<file path="src/rtl/flap_ctrl_sched_if.sv">
// Signal bundle between the debounce/camera front end, the flap scheduler and
// the VGA picture logic.
interface flap_ctrl_sched_if;
    // Handshake: flap_req rises when a flap is accepted and holds until
    // flap_ack is sampled high on a clock edge. It then drops on the next cycle
    // unless a new flap is accepted on that same edge. An ack while flap_req is
    // low has no effect.
    logic       vsync;
    logic       btn_flap;
    logic       cam_valid;
    logic [9:0] cam_y;
    logic [1:0] mode_sel;
    logic       flap_ack;
    logic       flap_req;
    logic       src_cam;
    logic [1:0] src_state;
    logic [7:0] drop_cnt;

    modport slave (
        input  vsync, btn_flap, cam_valid, cam_y, mode_sel, flap_ack,
        output flap_req, src_cam, src_state, drop_cnt
    );

    modport master (
        output vsync, btn_flap, cam_valid, cam_y, mode_sel, flap_ack,
        input  flap_req, src_cam, src_state, drop_cnt
    );
endinterface

</file>
<file path="src/rtl/flap_ctrl_sched.sv">
// Chooses the button or the hand-tracking camera as the flap source once per
// frame, and issues rate-limited flap requests over a req/ack handshake.
module flap_ctrl_sched #(
    parameter int Y_TH        = 240,
    parameter int HYST        = 16,
    parameter int LOST_FRAMES = 8,
    parameter int ACQ_FRAMES  = 4,
    parameter int FLAP_GAP    = 3
) (
    input logic              vga_clk,
    input logic              sys_rst,
    flap_ctrl_sched_if.slave bus
);
    localparam logic [1:0]  ST_BTN    = 2'b00;
    localparam logic [1:0]  ST_ACQ    = 2'b01;
    localparam logic [1:0]  ST_CAM    = 2'b10;
    localparam logic [7:0]  ACQ_LAST  = 8'(ACQ_FRAMES - 2);
    localparam logic [7:0]  LOST_LAST = 8'(LOST_FRAMES - 1);
    localparam logic [7:0]  GAP_LOAD  = 8'(FLAP_GAP);
    localparam logic [10:0] Y_ARM     = 11'(Y_TH + HYST);
    localparam logic [10:0] Y_FIRE    = 11'(Y_TH);

    logic       vsync_q, tick_q, btn_q, edge_q;
    logic [1:0] mode_q, mode_now;
    logic [1:0] state_q, state_d;
    logic [7:0] acq_q, acq_d, lost_q, lost_d;
    logic [9:0] prev_y_q, prev_y_d;
    logic       prev_vld_q, prev_vld_d;
    logic [7:0] gap_q, gap_d, drop_q, drop_d;
    logic       req_q, req_d;
    logic       cam_sample, cam_ev, btn_ev, accept;

    // The mode being registered on a tick already governs that tick.
    assign mode_now = tick_q ? bus.mode_sel : mode_q;

    always_comb begin
        state_d = state_q;
        acq_d   = acq_q;
        lost_d  = lost_q;
        if (tick_q) begin
            case (state_q)
                ST_BTN: begin
                    if (!mode_now[0] && bus.cam_valid) state_d = ST_ACQ;
                end
                ST_ACQ: begin
                    // The tick that entered this state is the first valid frame.
                    if (mode_now[0] || !bus.cam_valid) state_d = ST_BTN;
                    else if (acq_q >= ACQ_LAST)        state_d = ST_CAM;
                    else                               acq_d   = acq_q + 8'd1;
                end
                ST_CAM: begin
                    if (mode_now[0])              state_d = ST_BTN;
                    else if (bus.cam_valid)       lost_d  = 8'd0;
                    else if (lost_q >= LOST_LAST) state_d = ST_BTN;
                    else                          lost_d  = lost_q + 8'd1;
                end
                default: state_d = ST_BTN;
            endcase
        end
        if (state_d != state_q) begin
            acq_d  = 8'd0;
            lost_d = 8'd0;
        end
    end

    assign cam_sample = tick_q && (state_q == ST_CAM) && bus.cam_valid && !mode_now[0];
    assign cam_ev     = cam_sample && prev_vld_q && ({1'b0, prev_y_q} >= Y_ARM)
                        && ({1'b0, bus.cam_y} < Y_FIRE);
    assign btn_ev     = edge_q && (state_q != ST_CAM) && !mode_now[1];
    assign accept     = (btn_ev || cam_ev) && (gap_q == 8'd0) && (!req_q || bus.flap_ack);

    always_comb begin
        prev_y_d   = prev_y_q;
        prev_vld_d = prev_vld_q;
        if (state_d != state_q) begin
            prev_vld_d = 1'b0;
        end else if (cam_sample) begin
            prev_y_d   = bus.cam_y;
            prev_vld_d = 1'b1;
        end

        req_d  = req_q;
        gap_d  = gap_q;
        drop_d = drop_q;
        if (accept) begin
            req_d = 1'b1;
            gap_d = GAP_LOAD;
        end else begin
            if (bus.flap_ack) req_d = 1'b0;
            if (tick_q && gap_q != 8'd0) gap_d = gap_q - 8'd1;
            if ((btn_ev || cam_ev) && drop_q != 8'hFF) drop_d = drop_q + 8'd1;
        end
    end

    always_ff @(posedge vga_clk or posedge sys_rst) begin
        if (sys_rst) begin
            vsync_q    <= 1'b1;
            tick_q     <= 1'b0;
            btn_q      <= 1'b0;
            edge_q     <= 1'b0;
            mode_q     <= 2'b00;
            state_q    <= ST_BTN;
            acq_q      <= 8'd0;
            lost_q     <= 8'd0;
            prev_y_q   <= 10'd0;
            prev_vld_q <= 1'b0;
            gap_q      <= 8'd0;
            drop_q     <= 8'd0;
            req_q      <= 1'b0;
        end else begin
            vsync_q    <= bus.vsync;
            tick_q     <= vsync_q && !bus.vsync;
            btn_q      <= bus.btn_flap;
            edge_q     <= bus.btn_flap && !btn_q;
            if (tick_q) mode_q <= bus.mode_sel;
            state_q    <= state_d;
            acq_q      <= acq_d;
            lost_q     <= lost_d;
            prev_y_q   <= prev_y_d;
            prev_vld_q <= prev_vld_d;
            gap_q      <= gap_d;
            drop_q     <= drop_d;
            req_q      <= req_d;
        end
    end

    assign bus.flap_req  = req_q;
    assign bus.src_cam   = (state_q == ST_CAM);
    assign bus.src_state = state_q;
    assign bus.drop_cnt  = drop_q;
endmodule

</file>
<file path="src/flat_wrapper.sv">
// flat-port wrapper written by rule: the top's interface ports become plain ports
module flap_ctrl_sched_flat 
#(
    parameter int Y_TH        = 240,
    parameter int HYST        = 16,
    parameter int LOST_FRAMES = 8,
    parameter int ACQ_FRAMES  = 4,
    parameter int FLAP_GAP    = 3
)
  (vga_clk, sys_rst, bus_vsync, bus_btn_flap, bus_cam_valid, bus_cam_y, bus_mode_sel, bus_flap_ack, bus_flap_req, bus_src_cam, bus_src_state, bus_drop_cnt);
  flap_ctrl_sched_if bus_i ();
  input logic vga_clk;
  input logic sys_rst;
  input wire logic [$bits(bus_i.vsync)-1:0] bus_vsync;
  input wire logic [$bits(bus_i.btn_flap)-1:0] bus_btn_flap;
  input wire logic [$bits(bus_i.cam_valid)-1:0] bus_cam_valid;
  input wire logic [$bits(bus_i.cam_y)-1:0] bus_cam_y;
  input wire logic [$bits(bus_i.mode_sel)-1:0] bus_mode_sel;
  input wire logic [$bits(bus_i.flap_ack)-1:0] bus_flap_ack;
  output wire logic [$bits(bus_i.flap_req)-1:0] bus_flap_req;
  output wire logic [$bits(bus_i.src_cam)-1:0] bus_src_cam;
  output wire logic [$bits(bus_i.src_state)-1:0] bus_src_state;
  output wire logic [$bits(bus_i.drop_cnt)-1:0] bus_drop_cnt;
  assign bus_i.vsync = bus_vsync;
  assign bus_i.btn_flap = bus_btn_flap;
  assign bus_i.cam_valid = bus_cam_valid;
  assign bus_i.cam_y = bus_cam_y;
  assign bus_i.mode_sel = bus_mode_sel;
  assign bus_i.flap_ack = bus_flap_ack;
  assign bus_flap_req = bus_i.flap_req;
  assign bus_src_cam = bus_i.src_cam;
  assign bus_src_state = bus_i.src_state;
  assign bus_drop_cnt = bus_i.drop_cnt;
  flap_ctrl_sched #(.Y_TH(Y_TH), .HYST(HYST), .LOST_FRAMES(LOST_FRAMES), .ACQ_FRAMES(ACQ_FRAMES), .FLAP_GAP(FLAP_GAP)) u_core (.vga_clk(vga_clk), .sys_rst(sys_rst), .bus(bus_i));
endmodule
</file>
<file path="config.mk">
export PLATFORM = ihp-sg13g2
export DESIGN_NAME = flap_ctrl_sched_flat
export DESIGN_NICKNAME = d
export VERILOG_FILES = /design/src/rtl/flap_ctrl_sched_if.sv /design/src/rtl/flap_ctrl_sched.sv /design/src/flat_wrapper.sv
export SDC_FILE = /design/constraint.sdc
export NUM_CORES = 1
export LEC_CHECK = 0
export BUFFER_PORTS_ARGS = -buffer_cell sg13g2_buf_4
export CAP_MARGIN = 20
export CORE_ASPECT_RATIO = 1.25
export CORE_UTILIZATION = 30
export DETAILED_ROUTE_END_ITERATION = 10
export GPL_TIMING_DRIVEN = 0
export PLACE_DENSITY = 0.47
export RECOVER_POWER = 50
export SYNTH_ARGS = -nofsm -noshare
export SYNTH_HDL_FRONTEND = slang
export SYNTH_SLANG_ARGS = --single-unit
export TNS_END_PERCENT = 100
</file>
<file path="constraint.sdc">
create_clock -name vga_clk -period 1.8 [get_ports vga_clk]
set_clock_uncertainty 0.1 [all_clocks]
set_input_delay 0.54 -clock vga_clk [delete_from_list [all_inputs] [get_ports vga_clk]]
set_output_delay 0.54 -clock vga_clk [all_outputs]
set_load 0.01 [all_outputs]
</file>
Word-level counts from Yosys, hierarchy flattened. Cells that the tools add are included. W data, S select, Z words.

$add $sub $neg: 4. Order comparisons: 4. Equal/unequal tests: 9. Multiplexer cells: 26. Bitwise logic cells: 2. Reduce and logical (&&, ||, !) cells: 37.

Operators with widths (count): $mux W8 (13); $add A8 B1 Y8 const B (3); $mux W2 (8); $logic_and A1 B1 Y1 (15); $reduce_bool A2 Y1 (6); $ge A10 B9 Y1 const B (1); $lt A10 B8 Y1 const B (1); $ge A8 B2 Y1 const B (1); $ge A8 B3 Y1 const B (1); $logic_not A8 Y1 (1); $ne A2 B2 Y1 const B (4); $ne A8 B8 Y1 const B (1); $reduce_and A4 Y1 (2); $reduce_bool A8 Y1 (1); $sub A8 B1 Y8 const B (1); $logic_not A1 Y1 (6); $pmux W2 S3 (1); $mux W1 (4); $reduce_and A2 Y1 (2); $logic_or A1 B1 Y1 (3); $ne A3 B3 Y1 const B (1); $eq A2 B1 Y1 const B (1); $eq A2 B2 Y1 const B (1); $logic_not A2 Y1 (1); 2 further kinds (3).

Register bits after elaboration: 52. Bits of input ports: 18. Logic and storage cells: 95.

Longest topological paths before layout. Gate-level depths: netlist of the first run.

Depth after elaboration: 12. Mapped depth: 7.

Least setup slack after synthesis of the first run. Ideal clock, no wire load.

Path kind: input -> register. Start point: input bus_mode_sel[0]. End point: register u_core.drop_q[3] (netlist: u_core.bus.drop_cnt[3]). Library setup time: 0.123 ns. Data arrival time: 1.270 ns. Path slack: 0.307 ns. Stages on the path: 6. Path buffers: 1. Cell sequence: nand2b_1 -> nor3_2 -> a21o_1 -> buf_4 -> nand4_1 -> xnor2_1.

Longest elaborated chain between the ends: 11. Elaborated cells between the ends (all ways): 12.

RTL lines: from (decl) (RTL line flat_wrapper.sv:18) `input wire logic [$bits(bus_i.mode_sel)-1:0] bus_mode_sel;`; $mux W2 *; $logic_not A1 Y1 * (RTL line flap_ctrl_sched.sv:66) `assign cam_sample = tick_q && (state_q == ST_CAM) && bus.cam_valid && !mode_now[0];`; $logic_and A1 B1 Y1 * (RTL line flap_ctrl_sched.sv:66); $logic_and A1 B1 Y1 * (2 in series) (RTL line flap_ctrl_sched.sv:67) `assign cam_ev = cam_sample && prev_vld_q && ({1'b0, prev_y_q} >= Y_ARM)`; $logic_and A1 B1 Y1 * (RTL line flap_ctrl_sched.sv:68) `&& ({1'b0, bus.cam_y} < Y_FIRE);`; $logic_or A1 B1 Y1 * (RTL line flap_ctrl_sched.sv:70, flap_ctrl_sched.sv:91); $logic_and A1 B1 Y1 (2 in series) (RTL line flap_ctrl_sched.sv:70) `assign accept = (btn_ev || cam_ev) && (gap_q == 8'd0) && (!req_q || bus.flap_ack);`; $not A1 Y1 (no source line); $reduce_and A2 Y1 (no source line) *; to (signal assigned) (RTL line flap_ctrl_sched.sv:122) `drop_q <= drop_d;`; to (decl) (RTL line flap_ctrl_sched.sv:29) `logic [7:0] gap_q, gap_d, drop_q, drop_d;`.

Every way passes the cells marked *; elsewhere a longest branch is shown, timed or not. A chain may end at the register's enable or synchronous reset.

Final worst setup path of the first run.
Start point: input bus_mode_sel[0]. End point: register u_core.drop_q[5] (netlist: u_core.bus.drop_cnt[5]).

The elaborated chain is that of the path after synthesis.

==> results of run 1 <==
power by group through the flow:
| stage | Clock [µW] | Sequential [µW] | Combinational, µW |
|---|---|---|---|
| floorplan | 0 | 1760 | 300 |
| global placement | 0 | 1790 | 467 |
| detailed placement | 0 | 1780 | 493 |
| CTS | 428 | 1760 | 496 |
| global route | 466 | 1780 | 524 |
| finish | 411 | 1760 | 466 |
worst max-delay path by stage:
stage | startpoint | to | cells past startpoint
after floorplan | sys_rst | u_core.acq_q[0] | 1
after global placement | sys_rst | u_core.acq_q[2] | 2
after detailed placement | bus_mode_sel[0] | u_core.bus.drop_cnt[5] | 8
after CTS | u_core.tick_q | u_core.bus.drop_cnt[5] | 9
after global routing | u_core.tick_q | u_core.bus.drop_cnt[5] | 9
final | bus_mode_sel[0] | u_core.bus.drop_cnt[5] | 8
critical path: cells and delay by family:
kind,cells,cell delay (ns)
AND/OR/NAND/NOR,3,0.48
AO/OA/AOI/OAI,1,0.18
XOR/XNOR,1,0.11
buffers and inverters,3,0.35
through the flow:
step,TNS (ns),util (%)
final,0,35.7
after detailed placement,-0.174,34.7
after global routing,0,35.7
after CTS,0,36.0
after global placement,-10.33,34.0
after floorplan,0,-
flip-flops by register name, summed over array words and instances (netlist names):
register              flops
u_core.prev_y_q           2
u_core.bus.src_state      2
u_core.btn_q              1
u_core.tick_q             1
u_core.acq_q              8
u_core.lost_q             8
u_core.bus.drop_cnt       8
u_core.gap_q              8
u_core.vsync_q            1
u_core.mode_q             2
u_core.edge_q             1
u_core.prev_vld_q         1
u_core.bus.flap_req       1
final cells by class:
class                   count  share of cell area [%]
flip-flops and latches     44                    50.2
clock buffers               9                    3.04
repair buffers             37                    9.97
clock inverters             4                   0.507
multi-input cells         140                    33.2
plain buffers               4                    1.44
inverters                  13                    1.65
cell families after synthesis:
family | count (synthesis) | synth area share [%]
buffers and inverters | 17 | 3.56
DFF | 44 | 57.9
muxes | 5 | 2.48
xor gates and xnor gates | 10 | 3.90
AOI/OAI and AO/OA | 23 | 6.04
and+or+nand+nor | 102 | 26.2
Yosys cell counts (all sizes together):
cell / instances
xnor2: 8
nor4: 5
a21o: 3
nand2: 13
and2: 14
or3: 1
nor2: 15
o21ai: 12
or2: 6
a22oi: 3
nand3b: 3
nor2b: 5
mux2: 5
dfrbpq: 44
and3: 2
nand4: 5
a21oi: 5
and4: 3
nand2b: 7
xor2: 2
or4: 3
inv: 13
nand3: 16
buf: 4
nor3: 4
per-layer routing:
metal	vias up	share of wire [%]	GRT usage, %	routed length, µm
Metal1	825	-	-	-
Metal2	676	54	10.1	3300
Metal3	9	45	6.60	2730
Metal4	0	0.56	0	34
Metal5	-	0	0	0
==> key figures, run 1 <==
Clock tree
  – Number of gates resized after CTS: 0
  – Root buffer cell: buf_4
  – Clock latency on the worst-skew pair: 0.23 ns
  – Clock sink total: 44
  – TritonCTS buffer count: 9
  – Clock tree buffer depth: 2
  – Post-CTS Setup Repair Bufs: 0
  – CTS tree: done
  – Clk pin slew, worst setup/hold paths: 0.05 ns
  – # hold bufs at CTS: 0
  – Clock H-tree levels: 3

Timing
  – Fmax: 0.617 GHz
  – Rel. slew slack: 87.2%
  – Fin. max-slew vios: 0
  – Tightest Pin Transition: 0.321 ns
  – Fin crit share: 90.1%
  – Post-route worst setup slack: 0.178 ns
  – Finish-stage setup viols: 0
  – Minimum hold slack: 0.134 ns
  – Final Hold Fails: 0
  – Crit path time final: 1.62 ns
  – Max-fanout violation count: 0
  – RSZ-0062 raised after global routing: no

Die
  – Initial Util: 31.0%
  – Die height: 160 µm
  – Core Box Area: 0.0120 mm²
  – Io pins: 30
  – Num rows: 32
  – Die footprint: 0.0215 mm²
  – DIE WIDTH: 135 µm
  – Tap cell count: 0

Layout
  – Multi-input logic area: 0.00142 mm²
  – Post-Layout Cell Count: 251
  – Layout area overhead: 15.2%
  – Most frequent cells in the layout: dfrbpq_1 (44), buf_4 (23), inv_1 (17)
  – Layout fillers: 790
  – Diode count: 0
  – Most common cell after layout, fill and taps aside: dfrbpq_1
  – Fin nets: 267
  – Share of layout cells above drive strength 1: 12.0%
  – Design area: 0.00429 mm²
  – Register Area: 0.00216 mm²

Global routing
  – Largest net degree at the start of global routing: 9
  – Vias in the first global route: 1621
  – Initial antenna violation count: 0
  – First-pass GRT wire length: 9690 µm
  – Overall routing resource usage: 4.11%
  – Grt ovf: 0

Min path
  – Hold depth: 1
  – Hold Path Class: register to register
  – Hold path start: u_core.vsync_q
  – Hold EP: u_core.tick_q

Yosys
  – Synthesis-stage register bit count: 44
  – Sequential share of the synthesized area: 57.9%
  – Synth area leaders: dfrbpq_1 (58%), nand3_1 (3.9%), and2_1 (3.4%), xnor2_1 (3.1%), o21ai_1 (2.9%)
  – Synth Instances: 201
  – Syn Nets: 219
  – Count of cell types in the netlist: 32
  – Synth area leader: dfrbpq_1
  – Syn Area/Cell: 18.5 µm²
  – Share of the synthesized area in the top cell type: 57.9%
  – Synthesized area: 0.00372 mm²
  – Yosys warns: 1

Worst setup path
  – Reg-to-reg setup timing slack: 0.20 ns
  – CP max stage cell: nor3_2
  – Max incr delay on CP: 0.20 ns
  – CP Launch Type: primary input
  – Worst Path Arrival: 1.64 ns
  – CP Data Required Time: 1.81 ns
  – Setup crit end kind: register
  – Max Fanout on Critical Path: 8
  – Most used cell, CP: buf_1
  – Reg2reg start: u_core.tick_q
  – Crit-path cells: buf_1 > nand2b_1 > nor3_2 > a21o_1 > buf_4 > buf_1 > nand3_1 > xnor2_1
  – Path depth of the worst reg2reg path: 9
  – Worst setup path class: primary input to register
  – RR Endpoint: u_core.bus.drop_cnt[5]

Place
  – Placed cells: 238
  – Final Wtd Congestion: 0.467
  – DP Area: 0.00417 mm²
  – Detailed Place HPWL: 4540 µm
  – Buffers on Ports: 25
  – DP Worst Slack: -0.0612 ns

Power
  – Comb pwr share: 17.7%
  – P_leak: 0.497 µW
  – Register share of total power: 66.7%
  – Peak supply drop: 3980 µV
  – Pwr Density: 614 mW/mm²
  – Switching Fraction: 21.5%
  – Tot Pwr: 2630 µW
  – Power Internal: 2070 µW
  – P_sw: 566 µW
  – Clock power frac: 15.6%

Route
  – Via count: 1510
  – Drt drc: 0
  – Routed Antenna Nets: 0
  – Vias per cell: 6.02
  – Detailed Routing Iterations Pass 1: 4
  – Initial DRC count: 85
  – DRT Wirelength: 6070 µm
  – Average wire per standard cell: 24.2 µm

Flow run
  – Max Cap Viol: 0

Status
  – Status: complete, no violations
Power figures use the tool's default switching activity.
==> run 2: changes to the inputs <==
--- a/config.mk
+++ b/config.mk
@@ -8,10 +8,10 @@
 export BUFFER_PORTS_ARGS = -buffer_cell sg13g2_buf_4
 export CAP_MARGIN = 20
 export CORE_ASPECT_RATIO = 1.25
-export CORE_UTILIZATION = 30
+export CORE_UTILIZATION = 40
 export DETAILED_ROUTE_END_ITERATION = 10
 export GPL_TIMING_DRIVEN = 0
-export PLACE_DENSITY = 0.47
+export PLACE_DENSITY = 0.59
 export RECOVER_POWER = 50
 export SYNTH_ARGS = -nofsm -noshare
 export SYNTH_HDL_FRONTEND = slang
==> key figures, run 2 (synthesis gave the netlist of run 1 again) <==
Die
  – Num rows: 28 (-13%)
  – Tap cell count: 0 (unchanged)
  – Die footprint: 0.0173 mm² (-19%)
  – Die height: 143 µm (-10%)
  – Initial Util: 41.0% (+10 points)
  – Core Box Area: 0.00909 mm² (-24%)
  – Io pins: 30 (unchanged)
  – DIE WIDTH: 121 µm (-9.9%)

Layout
  – Multi-input logic area: 0.00144 mm² (+0.76%)
  – Share of layout cells above drive strength 1: 14.8% (+2.8 points)
  – Most common cell after layout, fill and taps aside: dfrbpq_1
  – Diode count: 0 (unchanged)
  – Register Area: 0.00216 mm² (unchanged)
  – Layout fillers: 532 (-33%)
  – Post-Layout Cell Count: 250 (-0.40%)
  – Most frequent cells in the layout: dfrbpq_1 (44), buf_4 (29), inv_1 (17)
  – Fin nets: 266 (-0.37%)
  – Layout area overhead: 15.5%

Timing
  – Final Hold Fails: 0 (unchanged)
  – Post-route worst setup slack: 0.196 ns (+0.0173 ns)
  – Rel. slew slack: 86.2% (-1.0 points)
  – Tightest Pin Transition: 0.347 ns (+0.0261 ns)
  – Minimum hold slack: 0.129 ns (-0.00572 ns)
  – Fin Setup TNS: 0 ns (unchanged)
  – Max-fanout violation count: 0 (unchanged)
  – Fin. max-slew vios: 0 (unchanged)
  – Finish-stage setup viols: 0 (unchanged)
  – Fmax: 0.623 GHz (+1.1%)
  – Fin crit share: 89.1% (-0.96 points)
  – RSZ-0062 raised after global routing: no
  – Crit path time final: 1.60 ns (-0.0173 ns)

Power
  – Switching Fraction: 21.0% (-0.42 points)
  – Power Internal: 2080 µW (+0.70%)
  – Peak supply drop: 3680 µV (-7.4%)
  – P_leak: 0.323 µW (-35%)
  – Register share of total power: 66.6% (about the same)
  – Tot Pwr: 2640 µW (+0.15%)
  – Pwr Density: 613 mW/mm² (-0.10%)
  – Comb pwr share: 18.1% (+0.4 points)
  – P_sw: 555 µW (-1.8%)
  – Clock power frac: 15.3% (-0.3 points)

Worst setup path
  – Crit-path cells: buf_8 > buf_1 > mux2_1 > nor3_1 > a21o_1 > buf_4 > buf_1 > nand3_1 > xnor2_1
  – CP max stage cell: dfrbpq_1
  – Worst Path Arrival: 1.61 ns (-0.03 ns)
  – Most used cell, CP: buf_1
  – CP Launch Type: register
  – Max incr delay on CP: 0.23 ns (+0.03 ns)
  – Reg-to-reg setup timing slack: 0.20 ns (about the same)
  – CP Data Required Time: 1.81 ns (about the same)
  – Reg2reg start: u_core.tick_q
  – Setup crit end kind: register
  – Path depth of the worst reg2reg path: 9 (unchanged)
  – Worst setup path class: register to register
  – Max Fanout on Critical Path: 8 (unchanged)
  – RR Endpoint: u_core.bus.drop_cnt[2]

Clock tree
  – Clock sink total: 44 (unchanged)
  – # hold bufs at CTS: 0 (unchanged)
  – Clock latency on the worst-skew pair: 0.22 ns (about the same)
  – Number of gates resized after CTS: 0 (unchanged)
  – Clock tree buffer depth: 2 (unchanged)
  – Clk pin slew, worst setup/hold paths: 0.05 ns (about the same)
  – CTS tree: done
  – Root buffer cell: buf_4
  – Post-CTS Setup Repair Bufs: 0 (unchanged)
  – Clock H-tree levels: 3 (unchanged)
  – TritonCTS buffer count: 9 (unchanged)

Route
  – Average wire per standard cell: 23.3 µm (-3.5%)
  – Via count: 1514 (+0.26%)
  – Detailed Routing Iterations Pass 1: 4 (unchanged)
  – Routed Antenna Nets: 0 (unchanged)
  – Drt drc: 0 (unchanged)
  – Initial DRC count: 70 (-18%)
  – DRT Wirelength: 5830 µm (-3.8%)
  – Vias per cell: 6.06 (+0.67%)

Place
  – Final Wtd Congestion: 0.462 (-1.2%)
  – DP Worst Slack: -0.0192 ns (+0.0419 ns)
  – Buffers on Ports: 25 (unchanged)
  – Placed cells: 237 (-0.42%)
  – Detailed Place HPWL: 4480 µm (-1.4%)

Status
  – Status: complete, no violations

Min path
  – Hold EP: u_core.edge_q
  – Hold Path Class: register to register
  – Hold depth: 1 (unchanged)
  – Hold path start: u_core.btn_q

Global routing
  – Initial antenna violation count: 0 (unchanged)
  – Grt ovf: 0 (unchanged)
  – Overall routing resource usage: 5.05% (+0.94 points)
  – Largest net degree at the start of global routing: 9 (unchanged)
  – First-pass GRT wire length: 9580 µm (-1.1%)
  – Vias in the first global route: 1558 (-3.9%)

Flow run
  – Max Cap Viol: 0 (unchanged)
==> run 2: how the worst max path moves through the flow <==
stage / from / end / cells after the start
floorplan: sys_rst / u_core.acq_q[0] / 1
global placement: sys_rst / u_core.lost_q[0] / 2
detailed placement: bus_mode_sel[0] / u_core.bus.drop_cnt[1] / 8
CTS: u_core.tick_q / u_core.bus.drop_cnt[2] / 9
global route: u_core.tick_q / u_core.bus.drop_cnt[5] / 9
finish: u_core.tick_q / u_core.bus.drop_cnt[2] / 9
==> run 2: worst max-delay path: cells and delay by family (launching register included) <==
family | cells | cell delay (ns)
muxes | 1 | 0.21
xor gates and xnor gates | 1 | 0.11
buffers and inverters | 4 | 0.52
and+or+nand+nor | 2 | 0.19
AOI/OAI and AO/OA | 1 | 0.11
DFF | 1 | 0.23
==> run 2: power by group through the flow <==
stage          Combinational, µW  Sequential (µW)  Clock (µW)
2_1_floorplan                300             1760           0
3_3_place_gp                 462             1790           0
3_5_place_dp                 490             1780           0
4_1_cts                      493             1760         417
5_1_grt                      540             1780         456
6_report                     478             1760         403
==> run 2: metal layers <==
metal   wire length (µm)  global-route usage, %
Metal2              3370                   13.1
Metal4                91                      0
Metal5                 0                      0
Metal3              2370                   7.70
==> run 2: layout make-up <==
class	instances	share of cell area (%)
buffer	4	1.43
timing repair buffer	36	9.95
multi-input combinational	140	33.3
inverter	13	1.64
clock buffer	9	3.04
sequential	44	50.1
clock inverter	4	0.506
==> run 2: per-stage QoR <==
step	cell area, µm²	util [%]
3_3_place_gp	4090	45.0
2_1_floorplan	3720	-
5_1_grt	4300	47.3
4_1_cts	4320	47.5
6_report	4300	47.3
3_5_place_dp	4170	45.8
